## src/rtl/alu_arbiter.sv

```systemverilog
`default_nettype none
// ============================================================================
//  Module      : alu_arbiter
//  Description : Round-robin two-port arbiter and sequencer for a shared
//                combinational ALU. Accepts one operand/opcode transaction
//                at a time, drives the ALU from registered operands for one
//                EXEC cycle, captures the result and returns it over a
//                per-port response handshake.
//  Options     : define ALU_ARB_STATS_EN to build the saturating per-port
//                grant counters (GntCnt0/GntCnt1); otherwise they read 0.
//  Revision    : 1.0 - initial release
// ============================================================================
module alu_arbiter #(
  parameter int WIDTH = 8
) (
  input  logic             clk,
  input  logic             reset,
  input  logic             ReqValid0,
  input  logic             ReqValid1,
  output logic             ReqReady0,
  output logic             ReqReady1,
  input  logic [WIDTH-1:0] ReqA0,
  input  logic [WIDTH-1:0] ReqA1,
  input  logic [WIDTH-1:0] ReqB0,
  input  logic [WIDTH-1:0] ReqB1,
  input  logic [1:0]       ReqOp0,
  input  logic [1:0]       ReqOp1,
  output logic             RspValid0,
  output logic             RspValid1,
  input  logic             RspReady0,
  input  logic             RspReady1,
  output logic [WIDTH-1:0] RspResult,
  output logic             RspZero,
  output logic             Busy,
  output logic [WIDTH-1:0] SrcA,
  output logic [WIDTH-1:0] SrcB,
  output logic [1:0]       ALUControl,
  input  logic [WIDTH-1:0] ALUResult,
  input  logic             Zero,
  output logic [7:0]       GntCnt0,
  output logic [7:0]       GntCnt1
);

  typedef enum logic [1:0] {
    S_IDLE = 2'd0,
    S_EXEC = 2'd1,
    S_RESP = 2'd2
  } state_t;

  state_t           state_q;
  logic             ptr_q;      // priority port when both request
  logic             gnt_q;      // port being served
  logic [WIDTH-1:0] a_q;
  logic [WIDTH-1:0] b_q;
  logic [1:0]       op_q;
  logic [WIDTH-1:0] res_q;
  logic             zero_q;
  logic             rsp_v0_q;
  logic             rsp_v1_q;
  logic             busy_q;

  logic             in_idle;
  logic             rdy0;
  logic             rdy1;
  logic             accept;
  logic             rsp_done;
  logic [WIDTH-1:0] a_d;
  logic [WIDTH-1:0] b_d;
  logic [1:0]       op_d;

  // A port wins if it is the only requester, or if both request and the
  // pointer names it. Held off during reset so nothing is accepted then.
  assign in_idle  = (state_q == S_IDLE);
  assign rdy0     = ~reset & in_idle & ReqValid0 & ~(ReqValid1 & ptr_q);
  assign rdy1     = ~reset & in_idle & ReqValid1 & ~(ReqValid0 & ~ptr_q);
  assign accept   = rdy0 | rdy1;
  assign rsp_done = (rsp_v0_q & RspReady0) | (rsp_v1_q & RspReady1);

  assign a_d  = rdy1 ? ReqA1  : ReqA0;
  assign b_d  = rdy1 ? ReqB1  : ReqB0;
  assign op_d = rdy1 ? ReqOp1 : ReqOp0;

  assign ReqReady0  = rdy0;
  assign ReqReady1  = rdy1;
  assign RspValid0  = rsp_v0_q;
  assign RspValid1  = rsp_v1_q;
  assign RspResult  = res_q;
  assign RspZero    = zero_q;
  assign Busy       = busy_q;
  assign SrcA       = a_q;
  assign SrcB       = b_q;
  assign ALUControl = op_q;

  // Sequencer: accept -> one ALU cycle -> hold response until consumed.
  always_ff @(posedge clk) begin
    if (reset) begin
      state_q  <= S_IDLE;
      ptr_q    <= 1'b0;
      gnt_q    <= 1'b0;
      a_q      <= '0;
      b_q      <= '0;
      op_q     <= 2'b00;
      res_q    <= '0;
      zero_q   <= 1'b0;
      rsp_v0_q <= 1'b0;
      rsp_v1_q <= 1'b0;
      busy_q   <= 1'b0;
    end else begin
      unique case (state_q)
        S_IDLE: begin
          if (accept) begin
            a_q     <= a_d;
            b_q     <= b_d;
            op_q    <= op_d;
            gnt_q   <= rdy1;
            busy_q  <= 1'b1;
            state_q <= S_EXEC;
          end
        end
        S_EXEC: begin
          res_q    <= ALUResult;
          zero_q   <= Zero;
          rsp_v0_q <= ~gnt_q;
          rsp_v1_q <= gnt_q;
          state_q  <= S_RESP;
        end
        S_RESP: begin
          // Only the granted port's ready matters; rsp_v*_q already masks it.
          if (rsp_done) begin
            rsp_v0_q <= 1'b0;
            rsp_v1_q <= 1'b0;
            ptr_q    <= ~gnt_q;
            busy_q   <= 1'b0;
            state_q  <= S_IDLE;
          end
        end
        default: begin
          state_q <= S_IDLE;
        end
      endcase
    end
  end

`ifdef ALU_ARB_STATS_EN
  logic [7:0] cnt0_q;
  logic [7:0] cnt1_q;

  // Saturating count of accepted requests per port.
  always_ff @(posedge clk) begin
    if (reset) begin
      cnt0_q <= 8'h00;
      cnt1_q <= 8'h00;
    end else begin
      if (rdy0 && (cnt0_q != 8'hFF)) cnt0_q <= cnt0_q + 8'd1;
      if (rdy1 && (cnt1_q != 8'hFF)) cnt1_q <= cnt1_q + 8'd1;
    end
  end

  assign GntCnt0 = cnt0_q;
  assign GntCnt1 = cnt1_q;
`else
  assign GntCnt0 = 8'h00;
  assign GntCnt1 = 8'h00;
`endif

endmodule
`default_nettype wire

```

## config.mk

```make
export PLATFORM = ihp-sg13g2
export DESIGN_NAME = alu_arbiter
export DESIGN_NICKNAME = d
export VERILOG_FILES = /design/src/rtl/alu_arbiter.sv
export SDC_FILE = /design/constraint.sdc
export NUM_CORES = 1
export LEC_CHECK = 0
export ABC_AREA = 1
export BUFFER_PORTS_ARGS = -buffer_cell sg13g2_buf_1
export CAP_MARGIN = 10
export CORE_MARGIN = 20
export CORE_UTILIZATION = 35
export DETAILED_ROUTE_END_ITERATION = 8
export PLACE_DENSITY = 0.59
export SYNTH_ARGS = -nofsm -noshare
export SYNTH_HDL_FRONTEND = slang
export SYNTH_SLANG_ARGS = --single-unit
```

## constraint.sdc

```tcl
create_clock -name clk -period 1.3 [get_ports clk]
set_clock_uncertainty 0.15 [all_clocks]
set_input_delay 0.065 -clock clk [delete_from_list [all_inputs] [get_ports clk]]
set_output_delay 0.065 -clock clk [all_outputs]
set_load 0.005 [all_outputs]
```

==> qor.log, run 1 <==
qor: die.floorplan.die.width 143.0 µm
qor: critical_path.arrival 1.17 ns
qor: clock_network.cts_inserted_buffers 9
qor: power_and_ir_drop.power.switching 515.5 µW
qor: worst_hold_path.worst_min_delay_path_category in -> reg
qor: clock_network.path_clk_slew 0.05 ns
qor: layout.area.sequential 1666 µm²
qor: clock_network.cts_max_level 3
qor: die.die-area 20440 µm²
qor: yosys.warning_count_from_the_yosys_run 1
qor: timing.setup_tns_after_final_layout 0 ns
qor: routing.initialDrtViolationCount 91
qor: placement.place_hpwl 6.543 mm
qor: timing.maxClockFrequency 828.4 MHz
qor: layout.final_common_cell sg13g2_buf_1
qor: global_routing.grt_total_ovfl 0
qor: die.placeableCoreArea 10100 µm²
qor: global_routing.largest_net_degree_at_the_start_of_global_routing 9
qor: timing.setup_viol 0
qor: layout.areaGrowthSynthToFinish 46.19%
qor: die.floorplan.die.height 143.0 µm
qor: layout.postLayoutCoreUtil 53.76%
qor: critical_path.worstSetupEndpointType register
qor: critical_path.required 1.26 ns
qor: routing.drc_viols 0
qor: routing.drt-pass1-iter-count 4
qor: power_and_ir_drop.max-vdd-ir-drop 4.064 mV
qor: routing.totalWireLength 8.841 mm
qor: placement.last_weighted_congestion_value_of_the_routability_driven_placer 0.5382
qor: clock_network.clock-sinks 34
qor: clock_network.latest_clock_arrival_within_the_worst_skew_pair 0.23 ns
qor: clock_network.tritoncts built
qor: routing.routed-via-count 2027
qor: power_and_ir_drop.p_seq_share 61.7%
qor: timing.timing.hold.ws 0.01569 ns
qor: placement.detailed_place.area 4465 µm²
qor: die.initial_utilization 36.77%
qor: power_and_ir_drop.intPower 2.065 mW
qor: die.rows 26
qor: layout.multi_input_area 1374 µm²
qor: clock_network.clock_tree_root_driver_cell sg13g2_buf_4
qor: die.io_pins 99
qor: power_and_ir_drop.switching_share 19.97%
qor: die.tap-cell-count 0
qor: layout.diodes 0
qor: critical_path.reg_to_reg_slack_setup 0.10 ns
qor: yosys.synthCells 282
qor: layout.finish.net_count 514
qor: global_routing.groute.usage.overall 6.258%
qor: power_and_ir_drop.leakagePower 319.0 nW
qor: timing.hold_viol 0
qor: timing.period_needed 1.207 ns
qor: layout.proportion_of_layout_cells_with_a_drive_suffix_above_1 5.567%
qor: yosys.syn-mean-instance-area 13.16 µm²
qor: power_and_ir_drop.share_clk_of_total_power 20.5%
qor: yosys.part_of_the_yosys_area_used_for_sequential_elements 44.87%
qor: routing.ant_nets 0
qor: timing.timing.final.crit_share 92.86%
qor: timing.fanout_violations 0
qor: layout.layout.filler_cells 605
qor: timing.final-max-slew-violation-count 0
qor: layout.layout_common_cells sg13g2_buf_1 (100), sg13g2_inv_1 (60), sg13g2_dlygate4sd3_1 (48)
qor: power_and_ir_drop.cellPowerDensity 475.6 nW/µm²
qor: global_routing.grt_pass1_vias 2211
qor: yosys.synth.ff_latch_count 34
qor: critical_path.path_max_fanout 2
qor: layout.final_design_area_no_fill 5427 µm²
qor: routing.via_per_inst 4.340
qor: run_status.run_status finished, final reports clean
qor: timing.timing_worst_slew_pin_value 0.1897 ns
qor: critical_path.timing.critical_path.from_type input pin
qor: power_and_ir_drop.total_power 2.581 mW
qor: global_routing.grt_pass1_wl 13.86 mm
qor: placement.io_buffers 82
qor: routing.wire_per_inst 18.93 µm
qor: job.max_cap_viol_count 0
qor: timing.grt_setup_unrepaired no
qor: yosys.synth.lib_cells_used.distinct 21
qor: power_and_ir_drop.comb_power_share 17.9%
qor: global_routing.grt_antenna_before_repair 0
qor: clock_network.cts-root-to-sink-buffers 2
qor: critical_path.setup.worst_path.class in -> reg
qor: yosys.syn-cell-area 3712 µm²
qor: timing.worst_slew_margin_rel 92.44%
-- cell usage after synthesis, drive strengths merged --
| master | number | area share [%] |
|---|---|---|
| o21ai | 11 | 2.7 |
| inv | 55 | 8.1 |
| nor3 | 1 | 0.44 |
| nand2b | 1 | 0.24 |
| nor2b | 19 | 5.3 |
| dfrbpq | 34 | 45 |
| tielo | 1 | 0.20 |
| nand2 | 32 | 6.5 |
| nand3b | 1 | 0.34 |
| buf | 30 | 9.7 |
| nand3 | 19 | 4.6 |
| a21oi | 33 | 8.1 |
| tiehi | 1 | 0.20 |
| nor2 | 44 | 8.7 |
-- worst max-delay path, stage by stage --
cell and delay [ns]:
sg13g2_dlygate4sd3_1 0.34, sg13g2_buf_1 0.06, sg13g2_nand2_1 0.05, sg13g2_o21ai_1 0.06, sg13g2_dlygate4sd3_1 0.41, sg13g2_nand3b_1 0.10
sg13g2_a21oi_1 0.08
-- state kept, by name (all words and copies together), names as in the netlist, 2 cells and up --
name	cells
RspResult	8
SrcA	8
SrcB	8
ALUControl	2
state_q	2
-- logic make-up after synthesis --
family                 share of synthesized area, %
AND/OR/NAND/NOR                               26.15
buffers and inverters                         17.84
AO/OA/AOI/OAI                                 10.75
flip-flops                                    44.87
other                                        0.3910
-- layout make-up --
type                            count  share of cell area [%]
Sequential cell                    34                   30.69
Tie cell                           50                   6.687
Inverter                           55                   5.550
Timing Repair Buffer              152                   28.75
Multi-Input combinational cell    161                   25.31
Clock buffer                        9                   2.407
Clock inverter                      6                  0.6018
-- routing by layer --
layer	global-route usage (%)	wire length, µm	up-vias
Metal1	-	-	1180
Metal2	16.21	4905	830
Metal3	9.616	3849	17
Metal4	0	86	0
Metal5	0	0	-
-- per-stage QoR --
step                      cells  setup slack [ns]
final                       467           0.09281
after global routing        467          0.006434
after CTS                   466           0.03049
after detailed placement    403            0.1512
after global placement      403            0.1485
after floorplan             330            0.3348
-- timing repair --
action	in CTS	in global routing
setup endpoints to repair	0	3
gates resized for setup	0	3
hold endpoints to repair	30	0
hold buffers	48	0
setup buffers	0	1
-- power by group through the flow --
stage          logic, mW  registers [mW]  clock network [mW]
2_1_floorplan      0.251            1.61                   0
3_3_place_gp       0.367            1.61                   0
3_5_place_dp       0.368            1.61                   0
4_1_cts            0.459            1.59               0.552
5_1_grt            0.527            1.60               0.599
6_report           0.462            1.59               0.528
-- path summary, 6_finish.rpt --
| check | start | end | depth (start not counted) |
|---|---|---|---|
| max | RspReady0 | ptr_q | 7 |
| min | reset | gnt_q | 4 |
| max reg2reg | RspValid1 | ptr_q | 5 |
| min reg2reg | Busy | Busy | 2 |
Note: power is estimated with default switching activity, not from simulation.
==> run 2: changes to the inputs <==
==> config.mk (replaced) <==
export PLATFORM = ihp-sg13g2
export DESIGN_NAME = alu_arbiter
export DESIGN_NICKNAME = d
export VERILOG_FILES = /design/src/rtl/alu_arbiter.sv
export SDC_FILE = /design/constraint.sdc
export NUM_CORES = 1
export LEC_CHECK = 0
export ABC_CLOCK_PERIOD_IN_PS = 1300
export BUFFER_PORTS_ARGS = -buffer_cell sg13g2_buf_2
export CAP_MARGIN = 10
export CORE_MARGIN = 20
export CORE_UTILIZATION = 35
export DETAILED_ROUTE_END_ITERATION = 8
export PLACE_DENSITY = 0.62
export SYNTH_ARGS = -nofsm -noshare
export SYNTH_HDL_FRONTEND = slang
export SYNTH_SLANG_ARGS = --single-unit
==> run 2 against run 1 <==
  * Register-to-register slack lost 0.02 ns
  * Worst hold slack gained 0.050 ns
  * Global-route usage grew 0.44 points
  * Utilization grew 7.1 points
  * Non-clock buffer count grew 4
  * Die area shrank 13%
  * Combinational power shrank 9.5%
  * Critical path type unchanged
  * Critical endpoint is now SrcB[3]
==> qor.log, run 2 <==
qor: timing.maxClockFrequency 816.7 MHz [-1.4%]
qor: yosys.synth.most_common_cell sg13g2_nand2_1
qor: routing.ant_nets 0 [unchanged]
qor: yosys.yosysTopAreaCell sg13g2_dfrbpq_1
qor: timing.hold_viol 0 [unchanged]
qor: yosys.synthCells 195 [-31%]
qor: critical_path.worstSetupEndpointType register
qor: routing.via_per_inst 4.704 [+8.4%]
qor: yosys.synth_compound_area_share 18.34% [+7.6 points]
qor: die.floorplan.die.height 133.6 µm [-6.6%]
qor: critical_path.setup.worst_path.class in -> reg
qor: timing.timing_worst_slew_pin_value 0.2555 ns [+0.06587 ns]
qor: global_routing.grt_pass1_wl 12.69 mm [-8.4%]
qor: die.initial_utilization 36.30% [-0.47 points]
qor: timing.final-max-slew-violation-count 0 [unchanged]
qor: clock_network.clock_tree_root_driver_cell sg13g2_buf_4
qor: yosys.warning_count_from_the_yosys_run 1 [unchanged]
qor: placement.placed_cells_incl_taps 317 [-21%]
qor: power_and_ir_drop.cellPowerDensity 487.3 nW/µm² [+2.5%]
qor: clock_network.path_clk_slew 0.04 ns [about the same]
qor: yosys.synth.lib_cells_used.distinct 23 [+9.5%]
qor: layout.proportion_of_layout_cells_with_a_drive_suffix_above_1 25.97% [+20 points]
qor: yosys.top_ff_cell_synth sg13g2_dfrbpq_1
qor: layout.diodes 0 [unchanged]
qor: placement.place_hpwl 6.199 mm [-5.3%]
qor: yosys.synth_simple_gate_area_share 14.50% [-12 points]
qor: yosys.part_of_the_yosys_area_used_for_sequential_elements 54.32% [+9.5 points]
qor: critical_path.required 1.23 ns [-0.03 ns]
qor: global_routing.grt_total_ovfl 0 [unchanged]
qor: layout.final-instance-count-excl-fill 385 [-18%]
qor: layout.final_design_area_no_fill 5138 µm² [-5.3%]
qor: die.floorplan.die.width 133.6 µm [-6.6%]
qor: timing.setup_tns_after_final_layout 0 ns [unchanged]
qor: timing.timing.hold.ws 0.06593 ns [+0.05024 ns]
qor: job.max_cap_viol_count 0 [unchanged]
qor: yosys.synth_area_leaders sg13g2_dfrbpq_1 (54%), sg13g2_a21oi_1 (9.2%), sg13g2_nand2_1 (9.0%)
qor: clock_network.tritoncts built
qor: layout.finish.net_count 432 [-16%]
qor: yosys.synth_comb_area_leader compound AO/OA/AOI/OAI gates
qor: run_status.run_status finished, final reports clean
qor: placement.last_weighted_congestion_value_of_the_routability_driven_placer 0.5408 [+0.48%]
qor: routing.drt-pass1-iter-count 4 [unchanged]
qor: layout.final_common_cell sg13g2_buf_2
qor: critical_path.path_cells dlygate4sd3_1 > buf_2 > nand2b_1 > nand3_1 > buf_1 > buf_2 > nand2_1 > a221oi_1
qor: die.rows 24 [-7.7%]
qor: timing.period_needed 1.224 ns [+0.01719 ns]
qor: yosys.yosys.area_share.xor_xnor 0% [unchanged]
qor: routing.initialDrtViolationCount 119 [+31%]
qor: timing.setup_viol 0 [unchanged]
qor: clock_network.cts_max_level 3 [unchanged]
qor: routing.routed-via-count 1811 [-11%]
qor: global_routing.groute.usage.overall 6.702% [+0.44 points]
qor: timing.grt_setup_unrepaired yes
qor: die.io_pins 99 [unchanged]
qor: die.die-area 17850 µm² [-13%]
qor: power_and_ir_drop.total_power 2.504 mW [-3.0%]
qor: power_and_ir_drop.leakagePower 245.0 nW [-23%]
qor: clock_network.cts_inserted_buffers 9 [unchanged]
qor: yosys.syn-mean-instance-area 15.72 µm² [+19%]
qor: critical_path.path_max_fanout 8 [+6]
qor: critical_path.critPathMaxStageDelay 0.35 ns [-0.06 ns]
qor: placement.io_buffers 82 [unchanged]
qor: critical_path.arrival 1.15 ns [-0.02 ns]
qor: yosys.netlist_top_cells_count sg13g2_nand2_1 (38), sg13g2_dfrbpq_1 (34), sg13g2_a21oi_1 (31)
qor: power_and_ir_drop.max-vdd-ir-drop 6.173 mV [+52%]
qor: critical_path.timing.critical_path.from_type input pin
qor: global_routing.largest_net_degree_at_the_start_of_global_routing 9 [unchanged]
qor: yosys.synth_top_cell_area_share 54.32% [+9.5 points]
qor: global_routing.grt_antenna_before_repair 0 [unchanged]
qor: die.placeableCoreArea 8448 µm² [-16%]
qor: layout.areaGrowthSynthToFinish 67.57%
qor: yosys.syn-cell-area 3066 µm² [-17%]
qor: yosys.synth.ff_latch_count 34 [unchanged]
qor: critical_path.critPathSlowestCell sg13g2_dlygate4sd3_1
qor: critical_path.crit_top_cell sg13g2_buf_2
qor: placement.detailed_place.area 4122 µm² [-7.7%]
qor: timing.worst_slew_margin_rel 89.81% [-2.6 points]
qor: yosys.post_synth_mux_area_share 0.5917% [+0.59 points]
qor: routing.drc_viols 0 [unchanged]
qor: worst_hold_path.worst_min_delay_path_category in -> reg
qor: clock_network.clock-sinks 34 [unchanged]
qor: clock_network.cts-root-to-sink-buffers 2 [unchanged]
qor: layout.layout_common_cells sg13g2_buf_2 (84), sg13g2_dlygate4sd3_1 (50), sg13g2_nand2_1 (38)
qor: timing.fanout_violations 0 [unchanged]
qor: die.tap-cell-count 0 [unchanged]
qor: routing.wire_per_inst 22.28 µm [+18%]
qor: clock_network.latest_clock_arrival_within_the_worst_skew_pair 0.23 ns [about the same]
qor: routing.totalWireLength 8.579 mm [-3.0%]
qor: global_routing.grt_pass1_vias 1888 [-15%]
qor: timing.timing.final.crit_share 94.18% [+1.3 points]
-- run 2: changes by cell type after synthesis, sizes merged, moves of 2 or more --
cell    change
o21ai      -10
nand2       +6
nand2b      +5
nor2b      -17
a21oi       -2
nor2       -41
inv        -33
a221oi     +18
nand3      -16
-- run 2: critical path: cells and delay by family --
family	cells	cell delay, ns
AOI/OAI and AO/OA	1	0.14
buffers and inverters	4	0.75
and+or+nand+nor	3	0.21
-- run 2: layout make-up --
type                    instances  area (µm²)
clock buffers                   9       130.6
repair buffers                156        1794
clock inverters                 6       32.66
inverters                      22       121.6
flip-flops and latches         34        1666
multi-input cells             108        1031
fillers                       449        3309
tie cells                      50       362.9
-- run 2: metrics by stage --
stage / util, % / setup WS, ns
floorplan: - / 0.1967
global placement: 48.80 / 0.1170
detailed placement: 48.80 / 0.08174
CTS: 60.40 / 0.03413
global route: 60.82 / -0.009902
finish: 60.82 / 0.07562
-- run 2: final timing paths --
| path | cells after the start | slack (ns) | end | from |
|---|---|---|---|---|
| worst min-delay path | 5 | 0.07 | state_q[0] | reset |
| worst max register to register | 6 | 0.08 | SrcB[3] | state_q[1] |
| worst min register to register | 2 | 0.15 | RspResult[7] | RspResult[7] |
| worst max-delay path | 8 | 0.08 | SrcB[3] | ReqValid0 |
-- run 2: power by group --
group          switching [mW]  total [mW]  internal, mW
Combinational           0.178       0.418         0.240
Clock                   0.260       0.527         0.267
Sequential             0.0310        1.56          1.53
-- run 2: what timing repair did --
action,in CTS,in global routing
setup endpoints to repair,0,14
setup buffers,0,3
resized for setup,0,3
endpoints found under the hold margin,30,0
hold buffers,50,0
-- run 2: logic make-up after synthesis --
kind of cell / Yosys count
AOI/OAI and AO/OA: 51
buffers and inverters: 51
DFF: 34
muxes: 1
other: 2
and+or+nand+nor: 56
-- run 2: routing by layer --
layer   wire, µm  GRT usage (%)  part of all wire (%)
Metal2      4677          17.48                    55
Metal3      3671          10.26                    43
Metal4       230              0                   2.7
Metal5         0              0                     0
==> run 3: changes to the inputs <==
--- a/config.mk
+++ b/config.mk
@@ -8,6 +8,7 @@
 export ABC_CLOCK_PERIOD_IN_PS = 1300
 export BUFFER_PORTS_ARGS = -buffer_cell sg13g2_buf_2
 export CAP_MARGIN = 10
+export CORE_ASPECT_RATIO = 0.9
 export CORE_MARGIN = 20
 export CORE_UTILIZATION = 35
 export DETAILED_ROUTE_END_ITERATION = 8
==> constraint.sdc (replaced) <==
create_clock -name clk -period 1.3 [get_ports clk]
set_clock_uncertainty 0.15 [all_clocks]
set_input_delay 0.065 -clock clk [delete_from_list [all_inputs] [get_ports clk]]
set_output_delay 0.065 -clock clk [all_outputs]
set_load 0.01 [all_outputs]
==> run 3 against run 2 <==
  * Die area about the same
  * Wire length is 0.48% higher
  * Largest power group unchanged
  * Utilization increased by 1.6 points
==> qor.log, run 3 (synthesis results as in run 2) <==
qor: global_routing.global_route.usage.metal3 10.19% [-0.073 points]
qor: global_routing.largest_net_degree_at_the_start_of_global_routing 9 [unchanged]
qor: placement.last_weighted_congestion_value_of_the_routability_driven_placer 0.5593 [+3.4%]
qor: die.io_pins 99 [unchanged]
qor: clock_network.clock-sinks 34 [unchanged]
qor: die.die-area 17860 µm² [about the same]
qor: clock_network.latest_clock_arrival_within_the_worst_skew_pair 0.22 ns [about the same]
qor: timing.final-max-slew-violation-count 0 [unchanged]
qor: critical_path.path_max_fanout 6 [-2]
qor: global_routing.grt_pass1_wl 13.04 mm [+2.7%]
qor: layout.proportion_of_layout_cells_with_a_drive_suffix_above_1 26.23% [+0.26 points]
qor: die.floorplan.die.width 138.7 µm [+3.8%]
qor: critical_path.worstSetupEndpointType register
qor: clock_network.cts-root-to-sink-buffers 2 [unchanged]
qor: critical_path.required 1.23 ns [about the same]
qor: layout.final_common_cell sg13g2_buf_2
qor: clock_network.cts_max_level 3 [unchanged]
qor: layout.final_design_area_no_fill 5108 µm² [-0.60%]
qor: placement.detailed_place.area 4124 µm² [about the same]
qor: die.rows 22 [-8.3%]
qor: clock_network.path_clk_slew 0.04 ns [about the same]
qor: routing.drt-pass1-iter-count 4 [unchanged]
qor: layout.layout.filler_cells 449 [unchanged]
qor: clock_network.cts_inserted_buffers 9 [unchanged]
qor: worst_hold_path.worst_min_delay_path_category in -> reg
qor: critical_path.setup.worst_path.class in -> reg
qor: global_routing.grt_antenna_before_repair 0 [unchanged]
qor: timing.timing.final.crit_share 96.12% [+1.9 points]
qor: power_and_ir_drop.cellPowerDensity 493.6 nW/µm² [+1.3%]
qor: timing.grt_setup_unrepaired yes
qor: power_and_ir_drop.max-vdd-ir-drop 7.969 mV [+29%]
qor: layout.diodes 0 [unchanged]
qor: timing.fanout_violations 0 [unchanged]
qor: timing.hold_viol 0 [unchanged]
qor: timing.worst_slew_margin_rel 92.29% [+2.5 points]
qor: clock_network.tritoncts built
qor: routing.initialDrtViolationCount 86 [-28%]
qor: run_status.run_status finished, final reports clean
qor: timing.timing_worst_slew_pin_value 0.1933 ns [-0.06221 ns]
qor: die.tap-cell-count 0 [unchanged]
qor: routing.totalWireLength 8.620 mm [+0.48%]
qor: critical_path.arrival 1.17 ns [+0.02 ns]
qor: layout.layout_common_cells sg13g2_buf_2 (88), sg13g2_dlygate4sd3_1 (49), sg13g2_nand2_1 (38)
qor: routing.via_per_inst 4.688 [-0.33%]
qor: placement.place_hpwl 6.382 mm [+3.0%]
qor: global_routing.grt_util_metal2 17.90% [+0.43 points]
qor: critical_path.timing.critical_path.from_type input pin
qor: die.floorplan.die.height 128.8 µm [-3.6%]
qor: layout.areaGrowthSynthToFinish 66.57%
qor: placement.io_buffers 82 [unchanged]
qor: routing.drc_viols 0 [unchanged]
qor: routing.routed-via-count 1805 [-0.33%]
qor: routing.wire_per_inst 22.39 µm [+0.48%]
qor: timing.setup_viol 0 [unchanged]
qor: layout.finish.net_count 432 [unchanged]
qor: timing.setup_tns_after_final_layout 0 ns [unchanged]
qor: die.initial_utilization 37.47% [+1.2 points]
qor: global_routing.groute.usage.overall 6.736% [+0.034 points]
qor: global_routing.metal4_usage 0% [unchanged]
qor: die.placeableCoreArea 8183 µm² [-3.1%]
qor: timing.period_needed 1.250 ns [+0.02523 ns]
qor: global_routing.grt_total_ovfl 0 [unchanged]
qor: power_and_ir_drop.leakagePower 227.4 nW [-7.2%]
qor: job.max_cap_viol_count 0 [unchanged]
qor: global_routing.grt_most_used_layer Metal2
qor: timing.maxClockFrequency 800.3 MHz [-2.0%]
qor: clock_network.clock_tree_root_driver_cell sg13g2_buf_4
qor: power_and_ir_drop.total_power 2.521 mW [+0.69%]
qor: global_routing.grt_pass1_vias 1982 [+5.0%]
qor: routing.ant_nets 0 [unchanged]
## run 3: timing repair
item,CTS,global route
gates resized for setup,0,2
hold buffers,49,0
hold endpoints to repair,29,0
setup endpoints to repair,0,16
setup buffers,0,2
## run 3: final cells by class
cell class	count	area, µm²	share of cell area [%]
clock buffer	9	130.6	2.558
inverter	22	121.6	2.380
clock inverter	6	32.66	0.6394
multi-input combinational	108	1025	20.07
tie	50	362.9	7.105
timing repair buffer	156	1769	34.64
sequential	34	1666	32.61
## run 3: where the power goes
group	switching, mW	internal [mW]	total [mW]
sequential	0.0312	1.53	1.56
combinational	0.198	0.235	0.433
clock	0.262	0.267	0.529
## run 3: critical path: stages
cell	delay [ns]
sg13g2_dlygate4sd3_1	0.36
sg13g2_buf_2	0.09
sg13g2_nand2b_1	0.06
sg13g2_nand3_1	0.07
sg13g2_buf_2	0.12
sg13g2_buf_1	0.16
sg13g2_nand2_1	0.10
sg13g2_a221oi_1	0.16
## run 3: worst paths after layout
check | startpoint | endpoint | slack [ns] | depth (start not counted)
setup / recovery | ReqValid0 | SrcB[5] | 0.05 | 8
setup reg to reg | state_q[1] | SrcB[5] | 0.11 | 6
hold / removal | ReqValid1 | state_q[0] | 0.12 | 5
hold reg to reg | RspResult[3] | RspResult[3] | 0.15 | 2
## run 3: per-stage QoR
step	instances	util, %	worst slack (ns)	hold WS (ns)
floorplan	243	-	0.1938	0.02076
global placement	319	50.40	0.1335	0.08535
detailed placement	319	50.40	0.1059	0.09016
CTS	383	62.17	0.03054	0.07902
global route	385	62.42	-0.009932	0.1403
finish	385	62.42	0.05039	0.1199
## run 3: metal layers
layer | vias to the layer above | wire length, µm
Metal1 | 987 | -
Metal2 | 800 | 4842
Metal3 | 18 | 3684
Metal4 | 0 | 94
Metal5 | - | 0
